Note: the PDK is modified. The flow below ran on IHP SG13G2 with a modified .lib file, in which the cells' delays, pin capacitances and power were randomly rescaled. The results are therefore not those of the original IHP SG13G2. The other PDK files (.lef, .gds, wire RC) are unchanged.

File: config.mk
export PLATFORM = ihp-sg13g2
export DESIGN_NAME = load_store_sequencer
export DESIGN_NICKNAME = d
export VERILOG_FILES = /design/src/rtl/lsu_pkg.sv /design/src/rtl/ls_req_check.sv /design/src/rtl/load_store_sequencer.sv
export SDC_FILE = /design/constraint.sdc
export NUM_CORES = 1
export LEC_CHECK = 0
export BUFFER_PORTS_ARGS = -buffer_cell sg13g2_buf_2
export CORE_MARGIN = 24
export CORE_UTILIZATION = 30
export DETAILED_ROUTE_END_ITERATION = 8
export HOLD_SLACK_MARGIN = 0.05
export LIB_FILES = /design/modified/sg13g2_stdcell_typ_1p20V_25C.lib
export SYNTH_ARGS = -nofsm -noshare
export SYNTH_HDL_FRONTEND = slang
export SYNTH_SLANG_ARGS = --single-unit
File: constraint.sdc
create_clock -name CLK -period 3.8 [get_ports CLK]
set_clock_uncertainty 0.2 [all_clocks]
set_input_delay 0.19 -clock CLK [delete_from_list [all_inputs] [get_ports CLK]]
set_output_delay 0.19 -clock CLK [all_outputs]
set_load 0.02 [all_outputs]
File: src/rtl/lsu_pkg.sv
`default_nettype none
// ============================================================================
//  Module   : lsu_pkg
//  Purpose  : Shared size/state encodings and helpers for the load/store
//             sequencer and its request checker.
//  Revision : 1.0  initial release
// ============================================================================
package lsu_pkg;

    localparam logic [1:0] SZ_BYTE = 2'b00;
    localparam logic [1:0] SZ_HALF = 2'b01;
    localparam logic [1:0] SZ_WORD = 2'b10;

    typedef enum logic [1:0] {
        ST_IDLE   = 2'd0,
        ST_ACCESS = 2'd1,
        ST_RESP   = 2'd2
    } state_t;

    // Number of memory beats for a size code; zero marks the illegal code.
    function automatic logic [2:0] nbytes(input logic [1:0] size);
        case (size)
            SZ_BYTE: return 3'd1;
            SZ_HALF: return 3'd2;
            SZ_WORD: return 3'd4;
            default: return 3'd0;
        endcase
    endfunction

endpackage
`default_nettype wire

File: src/rtl/ls_req_check.sv
`default_nettype none
// ============================================================================
//  Module   : ls_req_check
//  Purpose  : Combinational legality check of a load/store request: size
//             code, natural alignment and memory range.
//  Revision : 1.0  initial release
// ============================================================================
module ls_req_check
    import lsu_pkg::*;
#(
    parameter int MEM_BYTES = 4096,
    parameter int ADDR_W    = 32
) (
    input  logic [1:0]        i_size,
    input  logic [ADDR_W-1:0] i_addr,
    output logic              o_legal,
    output logic [2:0]        o_nbytes
);

    localparam logic [ADDR_W:0] c_mem_limit = (ADDR_W+1)'(MEM_BYTES);

    logic [2:0]      w_nbytes;
    logic [ADDR_W:0] w_end;
    logic            w_aligned;
    logic            w_in_range;

    always_comb begin
        w_nbytes = nbytes(i_size);
        // One past the last byte touched; the extra bit keeps top-of-space
        // addresses from wrapping back into range.
        w_end    = {1'b0, i_addr} + {{(ADDR_W-2){1'b0}}, w_nbytes};

        case (i_size)
            SZ_BYTE: w_aligned = 1'b1;
            SZ_HALF: w_aligned = ~i_addr[0];
            SZ_WORD: w_aligned = (i_addr[1:0] == 2'b00);
            default: w_aligned = 1'b0;
        endcase

        w_in_range = (w_nbytes != 3'd0) && (w_end <= c_mem_limit);
        o_legal    = w_aligned && w_in_range;
        o_nbytes   = w_nbytes;
    end

endmodule
`default_nettype wire

File: src/rtl/load_store_sequencer.sv
`default_nettype none
// ============================================================================
//  Module   : load_store_sequencer
//  Purpose  : Sequences byte/half/word loads and stores into single-byte,
//             big-endian memory beats and assembles extended load results.
//  Revision : 1.0  initial release
// ============================================================================
module load_store_sequencer
    import lsu_pkg::*;
#(
    parameter int MEM_BYTES = 4096,
    parameter int ADDR_W    = 32
) (
    input  logic              CLK,
    input  logic              RST,
    input  logic              req_valid,
    output logic              req_ready,
    input  logic              req_write,
    input  logic [1:0]        req_size,
    input  logic              req_signed,
    input  logic [ADDR_W-1:0] req_addr,
    input  logic [31:0]       req_wdata,
    output logic              resp_valid,
    output logic              resp_err,
    output logic [31:0]       resp_rdata,
    output logic [ADDR_W-1:0] mem_addr,
    output logic              mem_write,
    output logic [31:0]       mem_wdata,
    input  logic [7:0]        mem_rdata
);

    state_t            r_state;
    logic              r_req_ready;
    logic              r_resp_valid;
    logic              r_resp_err;
    logic [31:0]       r_resp_rdata;
    logic [ADDR_W-1:0] r_mem_addr;
    logic              r_mem_write;
    logic [31:0]       r_mem_wdata;
    logic [1:0]        r_beat;
    logic [2:0]        r_nbytes;
    logic              r_write;
    logic [1:0]        r_size;
    logic              r_signed;
    logic [23:0]       r_wshift;
    logic [23:0]       r_acc;

    logic              w_legal;
    logic [2:0]        w_nbytes;
    logic [31:0]       w_wdata_aligned;
    logic [31:0]       w_acc_next;
    logic [31:0]       w_load_result;
    logic              w_last_beat;

    ls_req_check #(
        .MEM_BYTES (MEM_BYTES),
        .ADDR_W    (ADDR_W)
    ) u_req_check (
        .i_size   (req_size),
        .i_addr   (req_addr),
        .o_legal  (w_legal),
        .o_nbytes (w_nbytes)
    );

    // Store data is left-justified so the first beat always takes the top byte.
    always_comb begin
        case (w_nbytes)
            3'd1:    w_wdata_aligned = {req_wdata[7:0], 24'h000000};
            3'd2:    w_wdata_aligned = {req_wdata[15:0], 16'h0000};
            default: w_wdata_aligned = req_wdata;
        endcase
    end

    always_comb begin
        w_acc_next  = {r_acc, mem_rdata};
        w_last_beat = ({1'b0, r_beat} == (r_nbytes - 3'd1));
        case (r_size)
            SZ_BYTE: w_load_result = {{24{r_signed & w_acc_next[7]}},  w_acc_next[7:0]};
            SZ_HALF: w_load_result = {{16{r_signed & w_acc_next[15]}}, w_acc_next[15:0]};
            default: w_load_result = w_acc_next;
        endcase
    end

    always_ff @(posedge CLK) begin
        if (RST) begin
            r_state      <= ST_IDLE;
            r_req_ready  <= 1'b1;
            r_resp_valid <= 1'b0;
            r_resp_err   <= 1'b0;
            r_resp_rdata <= '0;
            r_mem_addr   <= '0;
            r_mem_write  <= 1'b0;
            r_mem_wdata  <= '0;
            r_beat       <= '0;
            r_nbytes     <= '0;
            r_write      <= 1'b0;
            r_size       <= SZ_BYTE;
            r_signed     <= 1'b0;
            r_wshift     <= '0;
            r_acc        <= '0;
        end else begin
            r_resp_valid <= 1'b0;
            r_resp_err   <= 1'b0;
            case (r_state)
                ST_IDLE: begin
                    if (req_valid && r_req_ready) begin
                        r_req_ready <= 1'b0;
                        r_write     <= req_write;
                        r_size      <= req_size;
                        r_signed    <= req_signed;
                        r_nbytes    <= w_nbytes;
                        r_beat      <= '0;
                        r_acc       <= '0;
                        if (w_legal) begin
                            r_state     <= ST_ACCESS;
                            r_mem_addr  <= req_addr;
                            r_mem_write <= req_write;
                            r_mem_wdata <= req_write ? {24'h000000, w_wdata_aligned[31:24]} : 32'h0;
                            r_wshift    <= w_wdata_aligned[23:0];
                        end else begin
                            // Rejected requests skip memory entirely.
                            r_state      <= ST_RESP;
                            r_resp_valid <= 1'b1;
                            r_resp_err   <= 1'b1;
                        end
                    end
                end
                ST_ACCESS: begin
                    r_acc <= w_acc_next[23:0];
                    if (w_last_beat) begin
                        r_state      <= ST_RESP;
                        r_mem_write  <= 1'b0;
                        r_mem_wdata  <= '0;
                        r_resp_valid <= 1'b1;
                        if (!r_write) begin
                            r_resp_rdata <= w_load_result;
                        end
                    end else begin
                        r_beat      <= r_beat + 2'd1;
                        r_mem_addr  <= r_mem_addr + {{(ADDR_W-1){1'b0}}, 1'b1};
                        r_mem_wdata <= r_write ? {24'h000000, r_wshift[23:16]} : 32'h0;
                        r_wshift    <= {r_wshift[15:0], 8'h00};
                    end
                end
                ST_RESP: begin
                    r_state     <= ST_IDLE;
                    r_req_ready <= 1'b1;
                end
                default: begin
                    r_state     <= ST_IDLE;
                    r_req_ready <= 1'b1;
                    r_mem_write <= 1'b0;
                    r_mem_wdata <= '0;
                end
            endcase
        end
    end

    assign req_ready  = r_req_ready;
    assign resp_valid = r_resp_valid;
    assign resp_err   = r_resp_err;
    assign resp_rdata = r_resp_rdata;
    assign mem_addr   = r_mem_addr;
    assign mem_write  = r_mem_write;
    assign mem_wdata  = r_mem_wdata;

endmodule
`default_nettype wire

File: ihp-sg13g2_excerpts/config.mk
# Excerpt of ihp-sg13g2/config.mk
# The design's config.mk overrides what is set with ?=.
export DONT_USE_CELLS += \
sg13g2_lgcp_1 \
sg13g2_sighold \
sg13g2_slgcp_1 \
sg13g2_dfrbp_2
export CORE_MARGIN ?= 17.5
export PLACE_DENSITY ?= 0.65
export MIN_ROUTING_LAYER    ?= Metal2
export MAX_ROUTING_LAYER    ?= Metal5
File: ihp-sg13g2_excerpts/tech.lef
# Excerpt of ihp-sg13g2/lef/sg13g2_tech.lef
LAYER Metal2
  TYPE ROUTING ;
  DIRECTION VERTICAL ;
  PITCH 0.48 ;
  WIDTH 0.20 ;
END Metal2
LAYER Metal3
  TYPE ROUTING ;
  DIRECTION HORIZONTAL ;
  PITCH 0.42 ;
  WIDTH 0.20 ;
END Metal3
LAYER Metal4
  TYPE ROUTING ;
  DIRECTION VERTICAL ;
  PITCH 0.48 ;
  WIDTH 0.20 ;
END Metal4
LAYER Metal5
  TYPE ROUTING ;
  DIRECTION HORIZONTAL ;
  PITCH 0.42 ;
  WIDTH 0.20 ;
END Metal5
# Excerpt of ihp-sg13g2/lef/sg13g2_stdcell.lef
SITE CoreSite
  CLASS CORE ;
  SIZE 0.48 BY 3.78 ;
END CoreSite
File: ihp-sg13g2_excerpts/setRC.tcl
# Excerpt of ihp-sg13g2/setRC.tcl
# kohm/um and pF/um, for estimates until the routed wires are extracted.
set_layer_rc -layer Metal2 -resistance 2.53519E-03 -capacitance 1.69121E-04
set_layer_rc -layer Metal3 -resistance 1.54329E-03 -capacitance 1.82832E-04
set_layer_rc -layer Metal4 -resistance 6.31424E-04 -capacitance 1.66454E-04
set_layer_rc -layer Metal5 -resistance 6.84051E-04 -capacitance 8.57431E-05
set_wire_rc -signal -resistance 2.07259E-03 -capacitance 1.73072E-04
set_wire_rc -clock -resistance 2.48603E-03 -capacitance 1.44812E-04
File: ihp-sg13g2_excerpts/modified/cells.lib
/* modified .lib (not the original values) */
/* An excerpt, not the whole library; the values are the modified ones that the flow read. Cells:
   for some kinds of gate, the type with the most instances after synthesis of the first run. Some
   cells of the worst setup path after synthesis of the first run are included. Some of that path's
   arcs have their delay table, with only the index points near the path's slews and loads. Where
   several tables fit an arc's edges, the slowest sets its delay; tables that set no delay on this
   path are left out. Further tables are examples, with their first few index points only.
   Everything else is left out. */
/* /design/modified/sg13g2_stdcell_typ_1p20V_25C.lib (modified) */
library (sg13g2_stdcell_typ_1p20V_25C) {
  delay_model : table_lookup;
  capacitive_load_unit (1,pf);
  leakage_power_unit : "1pW";
  time_unit : "1ns";
  voltage_unit : "1V";
  nom_voltage : 1.2;
  power_lut_template (POWER_7x7ds1) {
    variable_1 : input_transition_time;
    variable_2 : total_output_net_capacitance;
  }
  lu_table_template (TIMING_DELAY_7x7ds1) {
    variable_1 : input_net_transition;
    variable_2 : total_output_net_capacitance;
  }
  power_lut_template (passive_POWER_7x1ds1) {
    variable_1 : input_transition_time;
  }
  cell (sg13g2_a21oi_1) {
    area : 9.072;
    cell_leakage_power : 93.8711;
    pin (Y) {
      direction : "output";
      function : "!((A1*A2)+B1)";
      max_capacitance : 0.3;
      timing () {
        related_pin : "A2";
        timing_sense : negative_unate;
        timing_type : combinational;
        cell_rise (TIMING_DELAY_7x7ds1) {
          index_1 ("0.0186, 0.0966");
          index_2 ("0.001, 0.0234, 0.039");
          values ( \
            "0.067583, 0.229335, 0.340462", \
            "0.102243, 0.270154, 0.381454" \
          );
        }
      }
      internal_power () {
        related_pin : "B1";
        rise_power (POWER_7x7ds1) {
          index_1 ("0.0186, 0.0966, 0.174");
          index_2 ("0.001, 0.0234, 0.039");
          values ( \
            "0.00189611, 0.00227442, 0.00223953", \
            "0.00184585, 0.00206401, 0.00210462", \
            "0.00197606, 0.00199928, 0.00204959" \
          );
        }
      }
    }
    pin (A1) {
      direction : "input";
      capacitance : 0.00256183;
      rise_capacitance : 0.00253803;
      fall_capacitance : 0.00258563;
    }
    pin (A2) {
      direction : "input";
      capacitance : 0.00259207;
      rise_capacitance : 0.00263145;
      fall_capacitance : 0.00255269;
    }
    pin (B1) {
      direction : "input";
      capacitance : 0.00244655;
      rise_capacitance : 0.00250648;
      fall_capacitance : 0.00238662;
    }
  }
  cell (sg13g2_and2_1) {
    area : 9.072;
    cell_leakage_power : 166.508;
    pin (X) {
      direction : "output";
      function : "(A*B)";
      max_capacitance : 0.3;
      timing () {
        related_pin : "A";
        timing_sense : positive_unate;
        timing_type : combinational;
        cell_rise (TIMING_DELAY_7x7ds1) {
          index_1 ("0.0186, 0.0966, 0.174");
          index_2 ("0.001, 0.0234");
          values ( \
            "0.0543639, 0.110767", \
            "0.0807595, 0.137961", \
            "0.098081, 0.15596" \
          );
        }
      }
    }
    pin (A) {
      direction : "input";
      capacitance : 0.00239001;
      rise_capacitance : 0.00239171;
      fall_capacitance : 0.0023883;
    }
    pin (B) {
      direction : "input";
      capacitance : 0.00238395;
      rise_capacitance : 0.00243413;
      fall_capacitance : 0.00233378;
    }
  }
  cell (sg13g2_buf_1) {
    area : 7.2576;
    cell_leakage_power : 94.8726;
    pin (X) {
      direction : "output";
      function : "A";
      max_capacitance : 0.3;
    }
    pin (A) {
      direction : "input";
      capacitance : 0.00176544;
      rise_capacitance : 0.00178833;
      fall_capacitance : 0.00174256;
    }
  }
  cell (sg13g2_buf_4) {
    area : 14.5152;
    pin (X) {
      direction : "output";
      function : "A";
      max_capacitance : 1.2;
      timing () {
        related_pin : "A";
        timing_sense : positive_unate;
        timing_type : combinational;
        cell_fall (TIMING_DELAY_7x7ds1) {
          index_1 ("0.0186, 0.0966");
          index_2 ("0.001, 0.0936");
          values ( \
            "0.0724357, 0.146909", \
            "0.11582, 0.191464" \
          );
        }
      }
    }
    pin (A) {
      direction : "input";
      capacitance : 0.00288768;
      rise_capacitance : 0.00301018;
      fall_capacitance : 0.00276519;
    }
  }
  cell (sg13g2_dfrbpq_1) {
    area : 48.9888;
    cell_leakage_power : 648.355;
    pin (Q) {
      direction : "output";
      function : "IQ";
      max_capacitance : 0.3;
      timing () {
        related_pin : "CLK";
        timing_sense : non_unate;
        timing_type : rising_edge;
        cell_rise (TIMING_DELAY_7x7ds1) {
          index_1 ("0.0186, 0.0966, 0.174");
          index_2 ("0.001, 0.0234, 0.039");
          values ( \
            "0.154749, 0.21934, 0.262223", \
            "0.191944, 0.257105, 0.300103", \
            "0.217356, 0.282398, 0.325384" \
          );
        }
      }
    }
    pin (CLK) {
      direction : "input";
      capacitance : 0.00235423;
      rise_capacitance : 0.00252395;
      fall_capacitance : 0.00215622;
      internal_power () {
        rise_power (passive_POWER_7x1ds1) {
          index_1 ("0.0186, 0.0966, 0.174");
          values ( \
            "0.0112677, 0.0108737, 0.0109006" \
          );
        }
      }
    }
    pin (D) {
      direction : "input";
      capacitance : 0.00120668;
      rise_capacitance : 0.0011981;
      fall_capacitance : 0.00121526;
    }
    pin (RESET_B) {
      direction : "input";
      capacitance : 0.00432366;
      rise_capacitance : 0.0043321;
      fall_capacitance : 0.00431662;
    }
    ff (IQ,IQN) {
      clear : "RESET_B'";
      clocked_on : "CLK";
      next_state : "D";
    }
  }
  cell (sg13g2_inv_1) {
    area : 5.4432;
    cell_leakage_power : 47.8824;
    pin (Y) {
      direction : "output";
      function : "!(A)";
      max_capacitance : 0.3;
      timing () {
        related_pin : "A";
        timing_sense : negative_unate;
        timing_type : combinational;
        cell_rise (TIMING_DELAY_7x7ds1) {
          index_1 ("0.0186, 0.0966");
          index_2 ("0.001, 0.0234");
          values ( \
            "0.0242663, 0.100178", \
            "0.0470034, 0.150307" \
          );
        }
      }
    }
    pin (A) {
      direction : "input";
      capacitance : 0.00338359;
      rise_capacitance : 0.00344466;
      fall_capacitance : 0.00332254;
    }
  }
  cell (sg13g2_mux2_1) {
    area : 18.144;
    cell_leakage_power : 371.972;
    pin (X) {
      direction : "output";
      function : "(!S*A0)+(S*A1)";
      max_capacitance : 0.3;
      timing () {
        related_pin : "S";
        timing_sense : negative_unate;
        timing_type : combinational;
        when : "(A0 * !A1)";
        cell_fall (TIMING_DELAY_7x7ds1) {
          index_1 ("0.0186, 0.0966");
          index_2 ("0.001, 0.0234");
          values ( \
            "0.133063, 0.196497", \
            "0.165112, 0.228477" \
          );
        }
      }
    }
    pin (A0) {
      direction : "input";
      capacitance : 0.00286397;
      rise_capacitance : 0.0029077;
      fall_capacitance : 0.00282022;
    }
    pin (A1) {
      direction : "input";
      capacitance : 0.00297115;
      rise_capacitance : 0.00301471;
      fall_capacitance : 0.00292759;
    }
    pin (S) {
      direction : "input";
      capacitance : 0.00520182;
      rise_capacitance : 0.00524949;
      fall_capacitance : 0.00515415;
    }
  }
  cell (sg13g2_nand2_1) {
    area : 7.2576;
    cell_leakage_power : 124.306;
    pin (Y) {
      direction : "output";
      function : "!(A*B)";
      max_capacitance : 0.3;
    }
    pin (A) {
      direction : "input";
      capacitance : 0.00253962;
      rise_capacitance : 0.00257632;
      fall_capacitance : 0.00250291;
    }
    pin (B) {
      direction : "input";
      capacitance : 0.00262075;
      rise_capacitance : 0.00272451;
      fall_capacitance : 0.00251698;
    }
  }
  cell (sg13g2_nand3_1) {
    area : 9.072;
    pin (Y) {
      direction : "output";
      function : "!(A*B*C)";
      max_capacitance : 0.3;
      timing () {
        related_pin : "A";
        timing_sense : negative_unate;
        timing_type : combinational;
        cell_fall (TIMING_DELAY_7x7ds1) {
          index_1 ("0.0966, 0.174, 0.3294");
          index_2 ("0.001, 0.0234");
          values ( \
            "0.102742, 0.32128", \
            "0.126737, 0.373447", \
            "0.160056, 0.460586" \
          );
        }
      }
    }
    pin (A) {
      direction : "input";
      capacitance : 0.0025342;
      rise_capacitance : 0.00256585;
      fall_capacitance : 0.00250254;
    }
    pin (B) {
      direction : "input";
      capacitance : 0.00264835;
      rise_capacitance : 0.00274112;
      fall_capacitance : 0.00255558;
    }
    pin (C) {
      direction : "input";
      capacitance : 0.00262167;
      rise_capacitance : 0.00272822;
      fall_capacitance : 0.00251512;
    }
  }
  cell (sg13g2_nor2_1) {
    area : 7.2576;
    cell_leakage_power : 89.5574;
    pin (Y) {
      direction : "output";
      function : "!(A+B)";
      max_capacitance : 0.3;
    }
    pin (A) {
      direction : "input";
      capacitance : 0.00237173;
      rise_capacitance : 0.0023495;
      fall_capacitance : 0.00239396;
    }
    pin (B) {
      direction : "input";
      capacitance : 0.00227687;
      rise_capacitance : 0.00233436;
      fall_capacitance : 0.00221937;
    }
  }
  cell (sg13g2_nor2_2) {
    area : 10.8864;
    pin (Y) {
      direction : "output";
      function : "!(A+B)";
      max_capacitance : 0.3;
      timing () {
        related_pin : "A";
        timing_sense : negative_unate;
        timing_type : combinational;
        cell_rise (TIMING_DELAY_7x7ds1) {
          index_1 ("0.0186, 0.0966");
          index_2 ("0.001, 0.0234");
          values ( \
            "0.0559403, 0.150808", \
            "0.0890739, 0.194395" \
          );
        }
      }
    }
    pin (A) {
      direction : "input";
      capacitance : 0.00452659;
      rise_capacitance : 0.00449093;
      fall_capacitance : 0.00456225;
    }
    pin (B) {
      direction : "input";
      capacitance : 0.00437137;
      rise_capacitance : 0.00448587;
      fall_capacitance : 0.00425686;
    }
  }
  cell (sg13g2_nor4_1) {
    area : 10.8864;
    pin (Y) {
      direction : "output";
      function : "!(A+B+C+D)";
      max_capacitance : 0.3;
      timing () {
        related_pin : "A";
        timing_sense : negative_unate;
        timing_type : combinational;
        cell_rise (TIMING_DELAY_7x7ds1) {
          index_1 ("0.0186, 0.0966, 0.174");
          index_2 ("0.001, 0.0234");
          values ( \
            "0.164535, 0.543295", \
            "0.200449, 0.580316", \
            "0.224377, 0.607734" \
          );
        }
      }
    }
    pin (A) {
      direction : "input";
      capacitance : 0.00232966;
      rise_capacitance : 0.00230287;
      fall_capacitance : 0.00235645;
    }
    pin (B) {
      direction : "input";
      capacitance : 0.00234234;
      rise_capacitance : 0.00233522;
      fall_capacitance : 0.00234945;
    }
    pin (C) {
      direction : "input";
      capacitance : 0.00231842;
      rise_capacitance : 0.00232921;
      fall_capacitance : 0.00230761;
    }
    pin (D) {
      direction : "input";
      capacitance : 0.00220942;
      rise_capacitance : 0.00228108;
      fall_capacitance : 0.00213777;
    }
  }
  cell (sg13g2_o21ai_1) {
    area : 9.072;
    cell_leakage_power : 94.98;
    pin (Y) {
      direction : "output";
      function : "!((A1+A2)*B1)";
      max_capacitance : 0.3;
      timing () {
        related_pin : "A1";
        timing_sense : negative_unate;
        timing_type : combinational;
        cell_rise (TIMING_DELAY_7x7ds1) {
          index_1 ("0.0186, 0.0966");
          index_2 ("0.001, 0.0234, 0.039");
          values ( \
            "0.0875624, 0.292951, 0.433589", \
            "0.124906, 0.335402, 0.47641" \
          );
        }
      }
      internal_power () {
        related_pin : "B1";
        rise_power (POWER_7x7ds1) {
          index_1 ("0.0186, 0.0966, 0.174");
          index_2 ("0.001, 0.0234, 0.039");
          values ( \
            "0.00153626, 0.00200214, 0.00199522", \
            "0.00139714, 0.00178803, 0.00182338", \
            "0.00153165, 0.00165681, 0.0017805" \
          );
        }
      }
    }
    pin (A1) {
      direction : "input";
      capacitance : 0.00333783;
      rise_capacitance : 0.00342954;
      fall_capacitance : 0.00324613;
    }
    pin (A2) {
      direction : "input";
      capacitance : 0.00330719;
      rise_capacitance : 0.00349226;
      fall_capacitance : 0.00312212;
    }
    pin (B1) {
      direction : "input";
      capacitance : 0.00317753;
      rise_capacitance : 0.00326662;
      fall_capacitance : 0.00308844;
    }
  }
  cell (sg13g2_or3_1) {
    area : 12.7008;
    cell_leakage_power : 101.196;
    pin (X) {
      direction : "output";
      function : "(A+B+C)";
      max_capacitance : 0.3;
      timing () {
        related_pin : "A";
        timing_sense : positive_unate;
        timing_type : combinational;
        cell_rise (TIMING_DELAY_7x7ds1) {
          index_1 ("0.0186, 0.0966, 0.174");
          index_2 ("0.001, 0.0234");
          values ( \
            "0.0884423, 0.18111", \
            "0.144456, 0.237663", \
            "0.182537, 0.277241" \
          );
        }
      }
    }
    pin (A) {
      direction : "input";
      capacitance : 0.00290554;
      rise_capacitance : 0.00291739;
      fall_capacitance : 0.0028937;
    }
    pin (B) {
      direction : "input";
      capacitance : 0.00283095;
      rise_capacitance : 0.00287211;
      fall_capacitance : 0.00278979;
    }
    pin (C) {
      direction : "input";
      capacitance : 0.00269145;
      rise_capacitance : 0.00279932;
      fall_capacitance : 0.00258359;
    }
  }
  cell (sg13g2_tiehi) {
    area : 7.2576;
    cell_leakage_power : 79.5506;
    pin (L_HI) {
      direction : "output";
      function : "1";
    }
  }
  cell (sg13g2_xor2_1) {
    area : 14.5152;
    cell_leakage_power : 260.592;
    pin (X) {
      direction : "output";
      function : "(A^B)";
      max_capacitance : 0.3;
      timing () {
        related_pin : "A";
        timing_sense : non_unate;
        timing_type : combinational;
        cell_rise (TIMING_DELAY_7x7ds1) {
          index_1 ("0.0186, 0.0966");
          index_2 ("0.001, 0.0234");
          values ( \
            "0.0728205, 0.236427", \
            "0.108301, 0.277471" \
          );
        }
      }
    }
    pin (A) {
      direction : "input";
      capacitance : 0.00471112;
      rise_capacitance : 0.00476719;
      fall_capacitance : 0.00465504;
    }
    pin (B) {
      direction : "input";
      capacitance : 0.0042112;
      rise_capacitance : 0.00427775;
      fall_capacitance : 0.00414465;
    }
  }
}
Results with the modified .lib:
# Yosys cells after proc, flatten, opt, wreduce, memory -nomap -nowiden
# Index checks and enable logic that the tools add are counted.
[word_totals]
regBits = 159
input_bits = 79
output_inout_bits = 100
[op_classes]
mux = 37
order_cmp = 1
reduce_logical = 19
eq_ne = 12
n_bitwise = 7
add_sub_neg = 4
[op_table]
columns = ["cell", "n"]
rows = [
  ["case mux 32 bit (2 select lines)", 3],
  ["two-way mux 32 bit", 5],
  ["two-way mux 24 bit", 4],
  ["case mux 24 bit (2 select lines)", 2],
  ["case mux 32 bit (3 select lines)", 1],
  ["adder 32 x 3 -> 33 bit", 1],
  ["less-or-equal comparator 33 x 13 -> 1 bit, second input constant", 1],
  ["adder 32 x 1 -> 32 bit, second input constant", 1],
  ["two-way mux 8 bit", 3],
  ["two-way mux 2 bit", 5],
  ["case mux 3 bit (3 select lines)", 1],
  ["AND reduction 3 bit", 3],
  ["zero test 2 bit", 4],
  ["case mux 2 bit (2 select lines)", 2],
  ["AND reduction 2 bit", 4],
  ["AND reduction 4 bit", 2],
  ["two-way mux 1 bit", 7],
  ["equality test 2 x 1 -> 1 bit, second input constant", 3],
  ["inequality test 2 bit, second input constant", 3],
  ["case mux 1 bit (3 select lines)", 2],
  ["NOT 1 bit", 5],
  ["equality test 2 bit, second input constant", 2],
  ["case mux 1 bit (2 select lines)", 2],
  ["equality test 2 x 3 -> 1 bit", 1],
  ["10 further kinds", 13],
]

# Depth between registers and ports, before layout
# Gate-level depths: netlist of the first run.
[logic_depth]
word_depth = 9
ltp_mapped = 12
mapped_depth_nobuf = 8

# Hierarchy
# A second synthesis of the first run with hierarchy kept.
[hier_totals]
cells_unflattened = 938
hier_area_um2 = 13889.2
[by_module_without_submodules]
columns = ["module", "seq_area_each_um2", "area_per_inst_um2", "n_inst", "cells_per_inst"]
rows = [
  ["load_store_sequencer", 6613.5, 13183.4, 1, 868],
  ["ls_req_check", 0.0, 705.8, 1, 70],
]

# Worst setup path after synthesis of the first run
# No wires, ideal clock.
[synth_path]
path_type = "input to register"
startpoint = "input port req_addr[0]"
endpoint = "register r_wshift[7]"
arrival_time_ps = 1843
path_slack_ps = 1637
required_ps = 3480
path_stages = 12
n_path_buf = 4
cell_sequence = "buf_4 a21oi_1 nand3_1 nor4_1 nand3_1 nor4_1 a21oi_1 buf_4 nor2_2 buf_8 buf_8 mux2_1"
[synth_via]
elab_chain_len = 6
word_cells_on_any_way = 9
[synth_rtl]
columns = ["item", "line", "source"]
rows = [
  ["start, declared", "load_store_sequencer.sv:21", "input logic [ADDR_W-1:0] req_addr,"],
  ["adder 32 x 3 -> 33 bit", "ls_req_check.sv:31", "w_end = {1'b0, i_addr} + {{(ADDR_W-2){1'b0}}, w_nbytes};"],
  ["less-or-equal comparator 33 x 13 -> 1 bit", "ls_req_check.sv:40", "w_in_range = (w_nbytes != 3'd0) && (w_end <= c_mem_limit);"],
  ["logical AND 1 bit", "ls_req_check.sv:40", ""],
  ["logical AND 1 bit (*)", "ls_req_check.sv:41", "o_legal = w_aligned && w_in_range;"],
  ["inequality test 2 x 1 -> 1 bit (no source line) (*)", "n/a", ""],
  ["AND reduction 4 bit (no source line) (*)", "n/a", ""],
  ["end signal, assigned", "load_store_sequencer.sv:119", "r_wshift <= w_wdata_aligned[23:0];"],
  ["end signal, assigned", "load_store_sequencer.sv:142", "r_wshift <= {r_wshift[15:0], 8'h00};"],
  ["end, declared", "load_store_sequencer.sv:45", "logic [23:0] r_wshift;"],
]
# Every way passes the cells marked *; elsewhere a longest branch is shown, timed or not.
# A chain may end at the register's enable or synchronous reset.

# Final worst setup path of the first run
[layout_path]
startpoint = "input port req_size[0]"
endpoint = "register r_mem_addr[8], in the netlist mem_addr[8]"
[layout_via]
elab_chain_len = 8
word_cells_on_any_way = 12
[layout_rtl]
columns = ["item", "line", "source"]
rows = [
  ["start, declared", "load_store_sequencer.sv:19", "input logic [1:0] req_size,"],
  ["equality test 2 bit, or another cell as far along", "lsu_pkg.sv:22, ls_req_check.sv:33", ""],
  ["case mux 3 bit (3 select lines)", "lsu_pkg.sv:22", "case (size)"],
  ["adder 32 x 3 -> 33 bit", "ls_req_check.sv:31", ""],
  ["less-or-equal comparator 33 x 13 -> 1 bit", "ls_req_check.sv:40", ""],
  ["logical AND 1 bit", "ls_req_check.sv:40", ""],
  ["logical AND 1 bit (*)", "ls_req_check.sv:41", ""],
  ["inequality test 2 x 1 -> 1 bit (no source line) (*)", "n/a", ""],
  ["AND reduction 4 bit (no source line) (*)", "n/a", ""],
  ["end signal, assigned", "load_store_sequencer.sv:116", "r_mem_addr <= req_addr;"],
  ["end signal, assigned", "load_store_sequencer.sv:140", "r_mem_addr <= r_mem_addr + {{(ADDR_W-1){1'b0}}, 1'b1};"],
  ["end, declared", "load_store_sequencer.sv:37", "logic [ADDR_W-1:0] r_mem_addr;"],
]
# Marked as above.

# The excerpt's cells in the synthesized netlist of the first run
[synth_cells_by_type]
columns = ["cell_type", "n", "total_area_um2"]
rows = [
  ["dfrbpq_1", 135, 6613.5],
  ["o21ai_1", 109, 988.8],
  ["a21oi_1", 105, 952.6],
  ["nand2_1", 98, 711.2],
  ["buf_1", 97, 704.0],
  ["nor2_1", 86, 624.2],
  ["nand3_1", 41, 372.0],
  ["and2_1", 28, 254.0],
  ["inv_1", 27, 147.0],
  ["or3_1", 14, 177.8],
  ["mux2_1", 10, 181.4],
  ["buf_4", 10, 145.2],
  ["nor4_1", 8, 87.1],
  ["xor2_1", 2, 29.0],
  ["nor2_2", 1, 10.9],
  ["tiehi", 1, 7.3],
  ["types not in the excerpt (19)", 208, 2371.1],
  ["all cells", 980, 14377.0],
]

# Slew, load and delay along the worst setup path after synthesis of the first run
# No wires, ideal clock.
[synth_path_start]
path_type = "input to register"
input_arrival_ns = 0.1900
[synth_path_arcs]
columns = ["cell_type", "arc", "edges", "in_slew_ns", "fanout", "output_load_pF", "arc_delay_ns"]
rows = [
  ["buf_4", "A->X", "fall->fall", 0.0000, 7, 0.0191, 0.0766],
  ["a21oi_1", "A2->Y", "fall->rise", 0.0336, 1, 0.0027, 0.0868],
  ["nand3_1", "C->Y", "rise->fall", 0.0628, 1, 0.0024, 0.1186],
  ["nor4_1", "A->Y", "fall->rise", 0.0704, 1, 0.0026, 0.2149],
  ["nand3_1", "A->Y", "rise->fall", 0.1544, 2, 0.0052, 0.1660],
  ["nor4_1", "A->Y", "fall->rise", 0.1322, 2, 0.0054, 0.2856],
  ["a21oi_1", "A2->Y", "rise->fall", 0.2222, 1, 0.0028, 0.1346],
  ["buf_4", "A->X", "fall->fall", 0.0758, 10, 0.0283, 0.1265],
  ["nor2_2", "A->Y", "fall->rise", 0.0439, 1, 0.0068, 0.0921],
  ["buf_8", "A->X", "rise->rise", 0.0890, 7, 0.0217, 0.1139],
  ["buf_8", "A->X", "rise->rise", 0.0320, 10, 0.0480, 0.0937],
  ["mux2_1", "S->X", "rise->fall", 0.0436, 1, 0.0012, 0.1440],
]
[synth_path_end]
arrival_time_ns = 1.8433
required_ns = 3.4799
path_slack_ns = 1.6366

Results with the modified .lib:
==> results of run 1 <==
-- metrics by stage --
step           cells  setup WS [ns]  total power, uW
2_1_floorplan   1137           1.64             2220
3_3_place_gp    1266          0.942             2300
3_5_place_dp    1266          0.810             2310
4_1_cts         1357          0.790             4170
5_1_grt         1357          0.616             4290
6_report        1357          0.766             4150
-- worst max-delay path, delay by kind of cell --
family	cells	cell delay, ns
buffers and inverters	5	1.12
and+or+nand+nor	4	0.97
AOI/OAI and AO/OA	4	0.79
-- state kept, by name, summed over array words and instances, names as in the netlist --
name        count
resp_valid      1
r_write         1
resp_err        1
r_signed        1
resp_rdata     32
mem_write       1
r_state         2
r_beat          2
r_nbytes        3
mem_addr       32
req_ready       1
mem_wdata       8
r_size          2
r_wshift       24
r_acc          24
-- area by class of cell --
type | instances | area share
Inverter | 27 | 0.00787
Clock buffer | 56 | 0.0839
Multi-Input combinational cell | 691 | 0.348
Timing Repair Buffer | 289 | 0.144
Sequential cell | 135 | 0.354
Tie cell | 159 | 0.0618
-- placed cells by master (no fill, tap or decap), types with 16 or more instances in the layout --
| cell type | count |
|---|---|
| a21oi_1 | 105 |
| a22oi_1 | 57 |
| and2_1 | 28 |
| buf_1 | 99 |
| buf_16 | 16 |
| buf_2 | 162 |
| buf_8 | 33 |
| dfrbpq_1 | 135 |
| dlygate4sd3_1 | 35 |
| inv_1 | 27 |
| nand2_1 | 98 |
| nand3_1 | 41 |
| nor2_1 | 86 |
| nor3_1 | 39 |
| o21ai_1 | 109 |
| tiehi | 135 |
| tielo | 24 |
-- worst paths after layout --
path                                          startpoint                        to  slack (ns)  depth (start not counted)
worst min-delay path                         req_size[1]    r_size[1]$_SDFFE_PP0P_        0.07                          4
worst max register to register   r_state[0]$_SDFFE_PP0P_  r_wshift[7]$_SDFFE_PP0P_        1.17                          8
worst min register to register  r_wshift[8]$_SDFFE_PP0P_  r_wshift[8]$_SDFFE_PP0P_        0.11                          2
worst max-delay path                         req_size[0]  mem_addr[8]$_SDFFE_PP0P_        0.77                         13
-- layer usage --
layer / vias to the layer above / routed length, um / global-route usage / part of all wire
Metal1: 4093 / - / - / -
Metal2: 3550 / 18700 / 0.160 / 0.50
Metal3: 171 / 17700 / 0.116 / 0.47
Metal4: 2 / 1010 / 0.000359 / 0.027
Metal5: - / 16 / 0 / 0.00043
-- power groups by stage --
stage | sequential, uW | clock (uW) | combinational, uW
after detailed placement | 2040 | 0 | 266
final | 2020 | 1830 | 295
after floorplan | 2040 | 0 | 177
after global placement | 2040 | 0 | 265
after CTS | 2020 | 1860 | 291
after global routing | 2020 | 1930 | 329
-- cells by family after synthesis --
family	share of synthesized area
AND/OR/NAND/NOR	0.244
AO/OA/AOI/OAI	0.193
buffers and inverters	0.0872
flip-flops	0.460
multiplexers	0.0126
XOR/XNOR	0.00202
other	0.00101
==> summary.md, run 1 <==
| Metric | Value |
|---|---|
| Status | complete, but fails checks |
| Failing checks | fanout limit |
| GRT Residual Overflow | 0 |
| Multi-input combinational cell area | 6500 um2 |
| Final Slew Violations | 0 |
| P_sw | 666 uW |
| Vias in the first global route | 8085 |
| Highest cell delay on the worst timing path | 0.42 ns |
| Full die area | 71300 um2 |
| CTS tree | done |
| Clk pwr share | 0.442 |
| Syn Area/Cell | 14.7 um2 |
| Ys Warns | 1 |
| Clock sinks | 135 |
| Max-fanout violation count | 1 |
| Die H | 267 um |
| Cell variety after synth | 35 |
| Fin crit share | 0.798 |
| Worst setup SP type | primary input |
| Register area | 6610 um2 |
| Antenna diodes | 0 |
| Most frequent cell after synthesis | dfrbpq_1 |
| Gr usage total | 0.0682 |
| Worst hold path class | in2reg |
| Largest area contributor in the netlist | dfrbpq_1 |
| Vias | 7816 |
| Chip width | 267 um |
| Hold_buf cts | 35 |
| Share of cells above drive strength 1 | 0.165 |
| Worst-path clk slew | 0.03 ns |
| Resize count post-CTS | 0 |
| Cell Chain, Critical Path | dlygate4sd3_1 -> buf_2 -> buf_1 -> a21oi_1 -> nand3_1 -> nor4_1 -> nand3_1 -> or4_1 -> o21ai_1 -> buf_2 -> buf_1 -> a21oi_1 -> o21ai_1 |
| H-tree Lvls | 5 |
| Gpl congestion | 0.555 |
| Worst Tran Pin Value | 0.571 ns |
| Routed len/inst | 27.6 um |
| Post-Route WL | 37500 um |
| Hold Vio Cnt, Final | 0 |
| P_int | 3480 uW |
| Setup_tns | 0 ns |
| Fin util | 0.396 |
| Comb power frac | 0.071 |
| Root Driver | buf_8 |
| Well Taps | 0 |
| Initial drt markers | 369 |
| DP HPWL | 30000 um |
| Top post-synthesis cells by area | dfrbpq_1 46%, o21ai_1 6.9%, a21oi_1 6.6% |
| Longest Clk Path Bufs | 3 |
| Crit-path slowest cell | o21ai_1 |
| Tmin final | 3.03 ns |
| Cell area after layout | 18700 um2 |
| Antenna violations before repair | 0 |
| Area after DPL | 16500 um2 |
| Critical path arrival | 3.09 ns |
| CP Capture Type | register |
| Initial Util | 0.305 |
| # Post-CTS Setup Buffers | 0 |
| Ys flop type | dfrbpq_1 |
| Max Cap Viol | 0 |
| Pin count of the biggest net entering global routing | 17 |
| Hold_ws | 0.0735 ns |
| Worst skew pair latency | 0.39 ns |
| Worst EP required | 3.86 ns |
| Fillers | 3032 |
| Crit Path Class | in2reg |
| Maximum net fanout on the critical path | 8 |
| Lkg Pwr | 2.47 uW |
| Relative slew slack | 0.772 |
| First-pass GRT wire length | 56600 um |
| Final Setup Violations | 0 |
| Seq/Total Area, Yosys | 0.460 |
| Synth Register Bits | 135 |
| Vias/cell | 5.76 |
| Total CTS buffers | 49 |
| I/O Buffers | 154 |
| Nets | 1431 |
| Cells after Synth | 980 |
| Peak VDD IR | 3.91 mV |
| RSZ-0062 raised after global routing | no |
| Yosys top cell area share | 0.460 |
| DR pass1 iterations | 5 |
| Core Region | 47200 um2 |
| Fmax | 330 MHz |
| Switching Fraction | 0.160 |
| Power share of the sequential group | 0.487 |
| Antenna-violating nets left | 0 |
| PwrDens | 222 nW/um2 |
| Top cells by count, synth | 135 x dfrbpq_1, 109 x o21ai_1, 105 x a21oi_1 |
| Netlist Area Pre-Place | 14400 um2 |
| P&R area growth vs syn | 29.9% |
| # rows | 57 |
| I/O Pins | 179 |
| Detailed-route DRC error count | 0 |
No activity file was read; power rests on OpenSTA's default activity.
==> inputs of run 2 (changes only) <==
- clock period: 3.8 -> 3.1 ns (I/O delays scaled with it)
Results with the modified .lib:
==> run 2 against run 1 <==
  * The run still ends with fanout limit unresolved
  * Global-route usage about the same
  * Routed wire length decreased by 0.31%
  * Flip-flop and latch count unchanged
  * Sequential share of layout area decreased by 0.47 points
  * Final cell count increased by 1.3%
  * Register-to-register slack got worse by 0.56 ns
  * Hold slack got worse by 0.015 ns
  * Non-clock buffer count increased by 17
  * Critical path depth increased by 1
  * Largest cell class unchanged
==> summary.md, run 2 (synthesis results as in run 1) <==
| Metric | Value |
|---|---|
| Status | complete, but fails checks |
| Failing checks | fanout limit |
| Lkg Pwr | 2.47 uW (about the same) |
| PwrDens | 269 nW/um2 (+21%) |
| Gr usage total | 0.0678 (-0.000357) |
| Setup_tns | 0 ns (unchanged) |
| Worst setup SP type | primary input |
| Fillers | 2970 (-2.0%) |
| Max Cap Viol | 0 (unchanged) |
| Metal3 WL | 17700 um (-0.16%) |
| Total CTS buffers | 49 (unchanged) |
| Worst-path clk slew | 0.03 ns (about the same) |
| I/O Pins | 179 (unchanged) |
| Vias/cell | 5.72 (-0.61%) |
| WL Metal4 | 1100 um (+9.2%) |
| DP HPWL | 29700 um (-0.92%) |
| Post-Route WL | 37400 um (-0.31%) |
| Worst hold path class | in2reg |
| Antenna diodes | 0 (unchanged) |
| Share of cells above drive strength 1 | 0.166 (+0.000869) |
| Critical path arrival | 2.85 ns (-0.24 ns) |
| Core Region | 47200 um2 (unchanged) |
| Max-fanout violation count | 1 (unchanged) |
| Initial drt markers | 432 (+17%) |
| Root Driver | buf_8 |
| Well Taps | 0 (unchanged) |
| Crit Path Class | in2reg |
| Antenna violations before repair | 0 (unchanged) |
| Initial Util | 0.305 (unchanged) |
| # rows | 57 (unchanged) |
| Vias in the first global route | 8182 (+1.2%) |
| I/O Buffers | 154 (unchanged) |
| CP Capture Type | register |
| Chip width | 267 um (unchanged) |
| Vias | 7866 (+0.64%) |
| Final std cells w/o fill | 1374 (+1.3%) |
| # Post-CTS Setup Buffers | 0 (unchanged) |
| Final Setup Violations | 0 (unchanged) |
| Routed len/inst | 27.2 um (-1.5%) |
| Worst EP required | 3.17 ns (-0.69 ns) |
| P&R area growth vs syn | 31.6% |
| Antenna-violating nets left | 0 (unchanged) |
| Worst skew pair latency | 0.40 ns (about the same) |
| Fmax | 359 MHz |
| DR pass1 iterations | 5 (unchanged) |
| Placed cells | 1270 (+0.32%) |
| Detailed-route DRC error count | 0 (unchanged) |
| Final Slew Violations | 0 (unchanged) |
| Full die area | 71300 um2 (unchanged) |
| Clock sinks | 135 (unchanged) |
| RSZ-0062 raised after global routing | no |
| Maximum net fanout on the critical path | 8 (unchanged) |
| Most common cell after layout, fill and taps aside | buf_2 |
| Peak VDD IR | 7.05 mV (+80%) |
| Gpl congestion | 0.563 (+1.5%) |
| Setup slack after layout | 0.313 ns (-0.453 ns) |
| Most frequent cells in the layout | 166 x buf_2, 135 x dfrbpq_1, 135 x tiehi, 109 x o21ai_1, 105 x a21oi_1 |
| Nets | 1448 (+1.2%) |
| Relative slew slack | 0.816 (+0.0439) |
| Pre-CTS setup slack | 0.364 ns (-0.445 ns) |
| Pin count of the biggest net entering global routing | 17 (unchanged) |
| First-pass GRT wire length | 56500 um (-0.15%) |
| Tmin final | 2.79 ns |
| CTS tree | done |
| Longest Clk Path Bufs | 3 (unchanged) |
| H-tree Lvls | 5 (unchanged) |
| Total Power | 5100 uW (+23%) |
| Worst Tran Pin Value | 0.461 ns (-0.110 ns) |
| Fin crit share | 0.899 |
| GRT Residual Overflow | 0 (unchanged) |
| Hold Vio Cnt, Final | 0 (unchanged) |
| WL Metal2 | 18500 um (-0.89%) |
| Die H | 267 um (unchanged) |
## run 2: layer usage
layer   share of wire  vias to the layer above  global-route usage
Metal5              0                        -                   0
Metal1              -                     4119                   -
Metal3           0.47                      182               0.116
Metal2           0.50                     3565               0.159
Metal4          0.030                        0            0.000658
## run 2: metrics by stage
stage | util | hold WS, ns | cell area (um2)
after detailed placement | 0.351 | 0.114 | 16600
after CTS | 0.401 | 0.0531 | 18900
after floorplan | - | 0.0829 | 15500
after global placement | 0.351 | 0.105 | 16600
after global routing | 0.401 | 0.0729 | 18900
final | 0.401 | 0.0581 | 18900
## run 2: area by class of cell
class | instances | area, um2 | area share
clock buffer | 56 | 1570 | 0.0828
inverter | 27 | 147 | 0.00777
multi-input combinational | 691 | 6500 | 0.343
sequential | 135 | 6610 | 0.349
tie | 159 | 1150 | 0.0610
timing repair buffer | 306 | 2940 | 0.156
## run 2: repair_timing
item / 4_1_cts / 5_1_grt
resized for setup: 0 / 0
hold buffers: 48 / 0
endpoints found under the hold margin: 63 / 0
## run 2: path summary, 6_finish.rpt
path	slack [ns]	cells after the start	start	endpoint
max	0.31	14	req_size[1]	mem_addr[5]$_SDFFE_PP0P_
min	0.06	5	req_wdata[21]	r_wshift[21]$_SDFFE_PP0P_
max reg2reg	0.61	9	r_state[0]$_SDFFE_PP0P_	mem_addr[6]$_SDFFE_PP0P_
min reg2reg	0.12	2	r_wshift[8]$_SDFFE_PP0P_	r_wshift[8]$_SDFFE_PP0P_
## run 2: power by group
part / internal [uW] / switching, uW
registers: 2460 / 23.1
logic: 148 / 226
clock network: 1680 / 564
total: 4280 / 813
## run 2: worst max-delay path: stages
cell,delay [ns]
dlygate4sd3_1,0.40
buf_2,0.10
buf_1,0.16
nor2b_1,0.26
a22oi_1,0.11
nor4_1,0.17
nor3_1,0.14
nor4_1,0.29
a21oi_1,0.30
buf_2,0.21
buf_1,0.20
buf_1,0.14
o21ai_1,0.12
a21oi_1,0.09
==> inputs of run 3 (changes only) <==
--- a/config.mk
+++ b/config.mk
@@ -6,4 +6,5 @@
 export NUM_CORES = 1
 export LEC_CHECK = 0
+export ABC_CLOCK_PERIOD_IN_PS = 3100
 export BUFFER_PORTS_ARGS = -buffer_cell sg13g2_buf_2
 export CORE_MARGIN = 24
==> constraint.sdc (replaced) <==
create_clock -name CLK -period 3.1 [get_ports CLK]
set_clock_uncertainty 0.2 [all_clocks]
set_input_delay 0.62 -clock CLK [delete_from_list [all_inputs] [get_ports CLK]]
set_output_delay 0.62 -clock CLK [all_outputs]
set_load 0.02 [all_outputs]
Results with the modified .lib:
==> run 3 against run 2 <==
  * The flow still finishes with violations (fanout limit)
  * Final cell count shrank 3.1%
  * Die area is the same
  * Combinational power shrank 9.4%
  * Routed wire length shrank 0.93%
  * Register-to-register slack lost 0.23 ns
  * Worst setup slack lost 0.043 ns
  * Flip-flop and latch count is the same
  * Hold slack gained 0.067 ns
  * Global-route usage is essentially flat
  * Critical endpoint is now mem_addr[4]$_SDFFE_PP0P_
  * Via count shrank 3.2%
  * Design area shrank 3.9%
  * Sequential share of layout area grew 1.4 points
==> summary.md, run 3 (synthesis results as in run 1) <==
| Metric | Value |
|---|---|
| Status | complete, but fails checks |
| Failing checks | fanout limit |
| Setup_tns | 0 ns (unchanged) |
| Final Slew Violations | 0 (unchanged) |
| Worst EP required | 3.17 ns (about the same) |
| Post-Route WL | 37000 um (-0.93%) |
| Antenna violations before repair | 0 (unchanged) |
| Initial drt markers | 411 (-4.9%) |
| Crit-path slowest cell | nor4_1 |
| Relative slew slack | 0.815 (-0.00138) |
| Core Region | 47200 um2 (unchanged) |
| I/O Pins | 179 (unchanged) |
| RSZ-0062 raised after global routing | no |
| Antenna diodes | 0 (unchanged) |
| Total CTS buffers | 49 (unchanged) |
| Routed len/inst | 27.8 um (+2.3%) |
| Fin crit share | 0.913 (+0.0138) |
| Fmax | 353 MHz (-1.5%) |
| Gpl congestion | 0.567 (+0.71%) |
| H-tree Lvls | 5 (unchanged) |
| Resize count post-CTS | 0 (unchanged) |
| Cell Chain, Critical Path | buf_2 -> buf_1 -> nor2b_1 -> a22oi_1 -> nor4_1 -> nor3_1 -> nor4_1 -> a21oi_1 -> buf_2 -> buf_1 -> or3_1 -> a21oi_1 |
| PwrDens | 279 nW/um2 (+3.4%) |
| Worst setup SP type | primary input |
| Pin count of the biggest net entering global routing | 17 (unchanged) |
| Worst hold path class | reg2reg |
| Maximum net fanout on the critical path | 8 (unchanged) |
| Full die area | 71300 um2 (unchanged) |
| Hold Vio Cnt, Final | 0 (unchanged) |
| Tmin final | 2.83 ns (+0.0428 ns) |
| Detailed-route DRC error count | 0 (unchanged) |
| Fin util | 0.385 (-0.0158) |
| Share of cells above drive strength 1 | 0.172 (+0.00611) |
| Die H | 267 um (unchanged) |
| Well Taps | 0 (unchanged) |
| Lkg Pwr | 2.51 uW (+1.7%) |
| Most common cell after layout, fill and taps aside | buf_2 |
| Critical path arrival | 2.90 ns (+0.05 ns) |
| Nets | 1405 (-3.0%) |
| # Post-CTS Setup Buffers | 0 (unchanged) |
| Max Cap Viol | 0 (unchanged) |
| CTS tree | done |
| DP HPWL | 30100 um (+1.3%) |
| P&R area growth vs syn | 26.4% |
| Vias in the first global route | 8016 (-2.0%) |
| Vias/cell | 5.72 (about the same) |
| DR pass1 iterations | 5 (unchanged) |
| GRT Residual Overflow | 0 (unchanged) |
| Vias | 7615 (-3.2%) |
| Total Power | 5070 uW (-0.64%) |
| Worst skew pair latency | 0.40 ns (about the same) |
| Peak VDD IR | 3.95 mV (-44%) |
| Hold_buf cts | 0 (-100%) |
| Worst-path clk slew | 0.03 ns (about the same) |
| Clock sinks | 135 (unchanged) |
| First-pass GRT wire length | 56000 um (-0.90%) |
| Final Setup Violations | 0 (unchanged) |
| Root Driver | buf_8 |
| Most frequent cells in the layout | 167 x buf_2, 135 x dfrbpq_1, 135 x tiehi, 109 x o21ai_1, 105 x a21oi_1 |
| I/O Buffers | 154 (unchanged) |
| Worst Tran Pin Value | 0.464 ns (+0.00346 ns) |
| # rows | 57 (unchanged) |
| Initial Util | 0.305 (unchanged) |
| Longest Clk Path Bufs | 3 (unchanged) |
| Antenna-violating nets left | 0 (unchanged) |
| Chip width | 267 um (unchanged) |
| CP Capture Type | register |
| Crit Path Class | in2reg |
| Gr usage total | 0.0679 (+0.0000794) |
| Highest cell delay on the worst timing path | 0.38 ns (-0.02 ns) |
| Max-fanout violation count | 1 (unchanged) |
==> run 3: cell count changes in the layout (fill, tap and decap cells not counted), sizes merged <==
cell,previous run,this run
dlygate4sd3,48,0
buf,314,319
==> run 3: routing by layer <==
metal | global-route usage | routed length [um]
Metal5 | 0 | 0
Metal4 | 0.00162 | 816
Metal3 | 0.117 | 17700
Metal2 | 0.157 | 18500
==> run 3: path summary, 6_finish.rpt <==
path,start,endpoint,slack [ns],cells past startpoint
worst min register to register,resp_rdata[4]$_SDFFE_PP0P_,resp_rdata[4]$_SDFFE_PP0P_,0.12,2
worst min-delay path,resp_rdata[4]$_SDFFE_PP0P_,resp_rdata[4]$_SDFFE_PP0P_,0.12,2
worst max register to register,r_state[0]$_SDFFE_PP0P_,mem_addr[23]$_SDFFE_PP0P_,0.38,7
worst max-delay path,req_size[1],mem_addr[4]$_SDFFE_PP0P_,0.27,12
==> run 3: layout make-up <==
type	count	area (um2)
inverters	27	147
fillers	3052	29000
repair buffers	263	2200
flip-flops and latches	135	6610
multi-input cells	691	6500
clock buffers	56	1570
tie cells	159	1150
==> run 3: where the power goes <==
group          internal [uW]  switching [uW]
combinational            115             225
clock                   1680             567
sequential              2460            22.4
==> run 3: worst max-delay path: cells and delay by family <==
family / cells / cell delay (ns)
buffers and inverters: 4 / 0.62
AOI/OAI and AO/OA: 3 / 0.44
and+or+nand+nor: 5 / 1.21
==> run 3: stage by stage <==
step	std cells	cell area (um2)	setup WS, ns	hold slack, ns
detailed placement	1275	16600	-0.0597	0.117
global route	1331	18200	0.0814	0.147
finish	1331	18200	0.270	0.125
CTS	1331	18200	0.364	0.124
floorplan	1137	15500	0.507	0.0888
global placement	1275	16600	0.0805	0.111
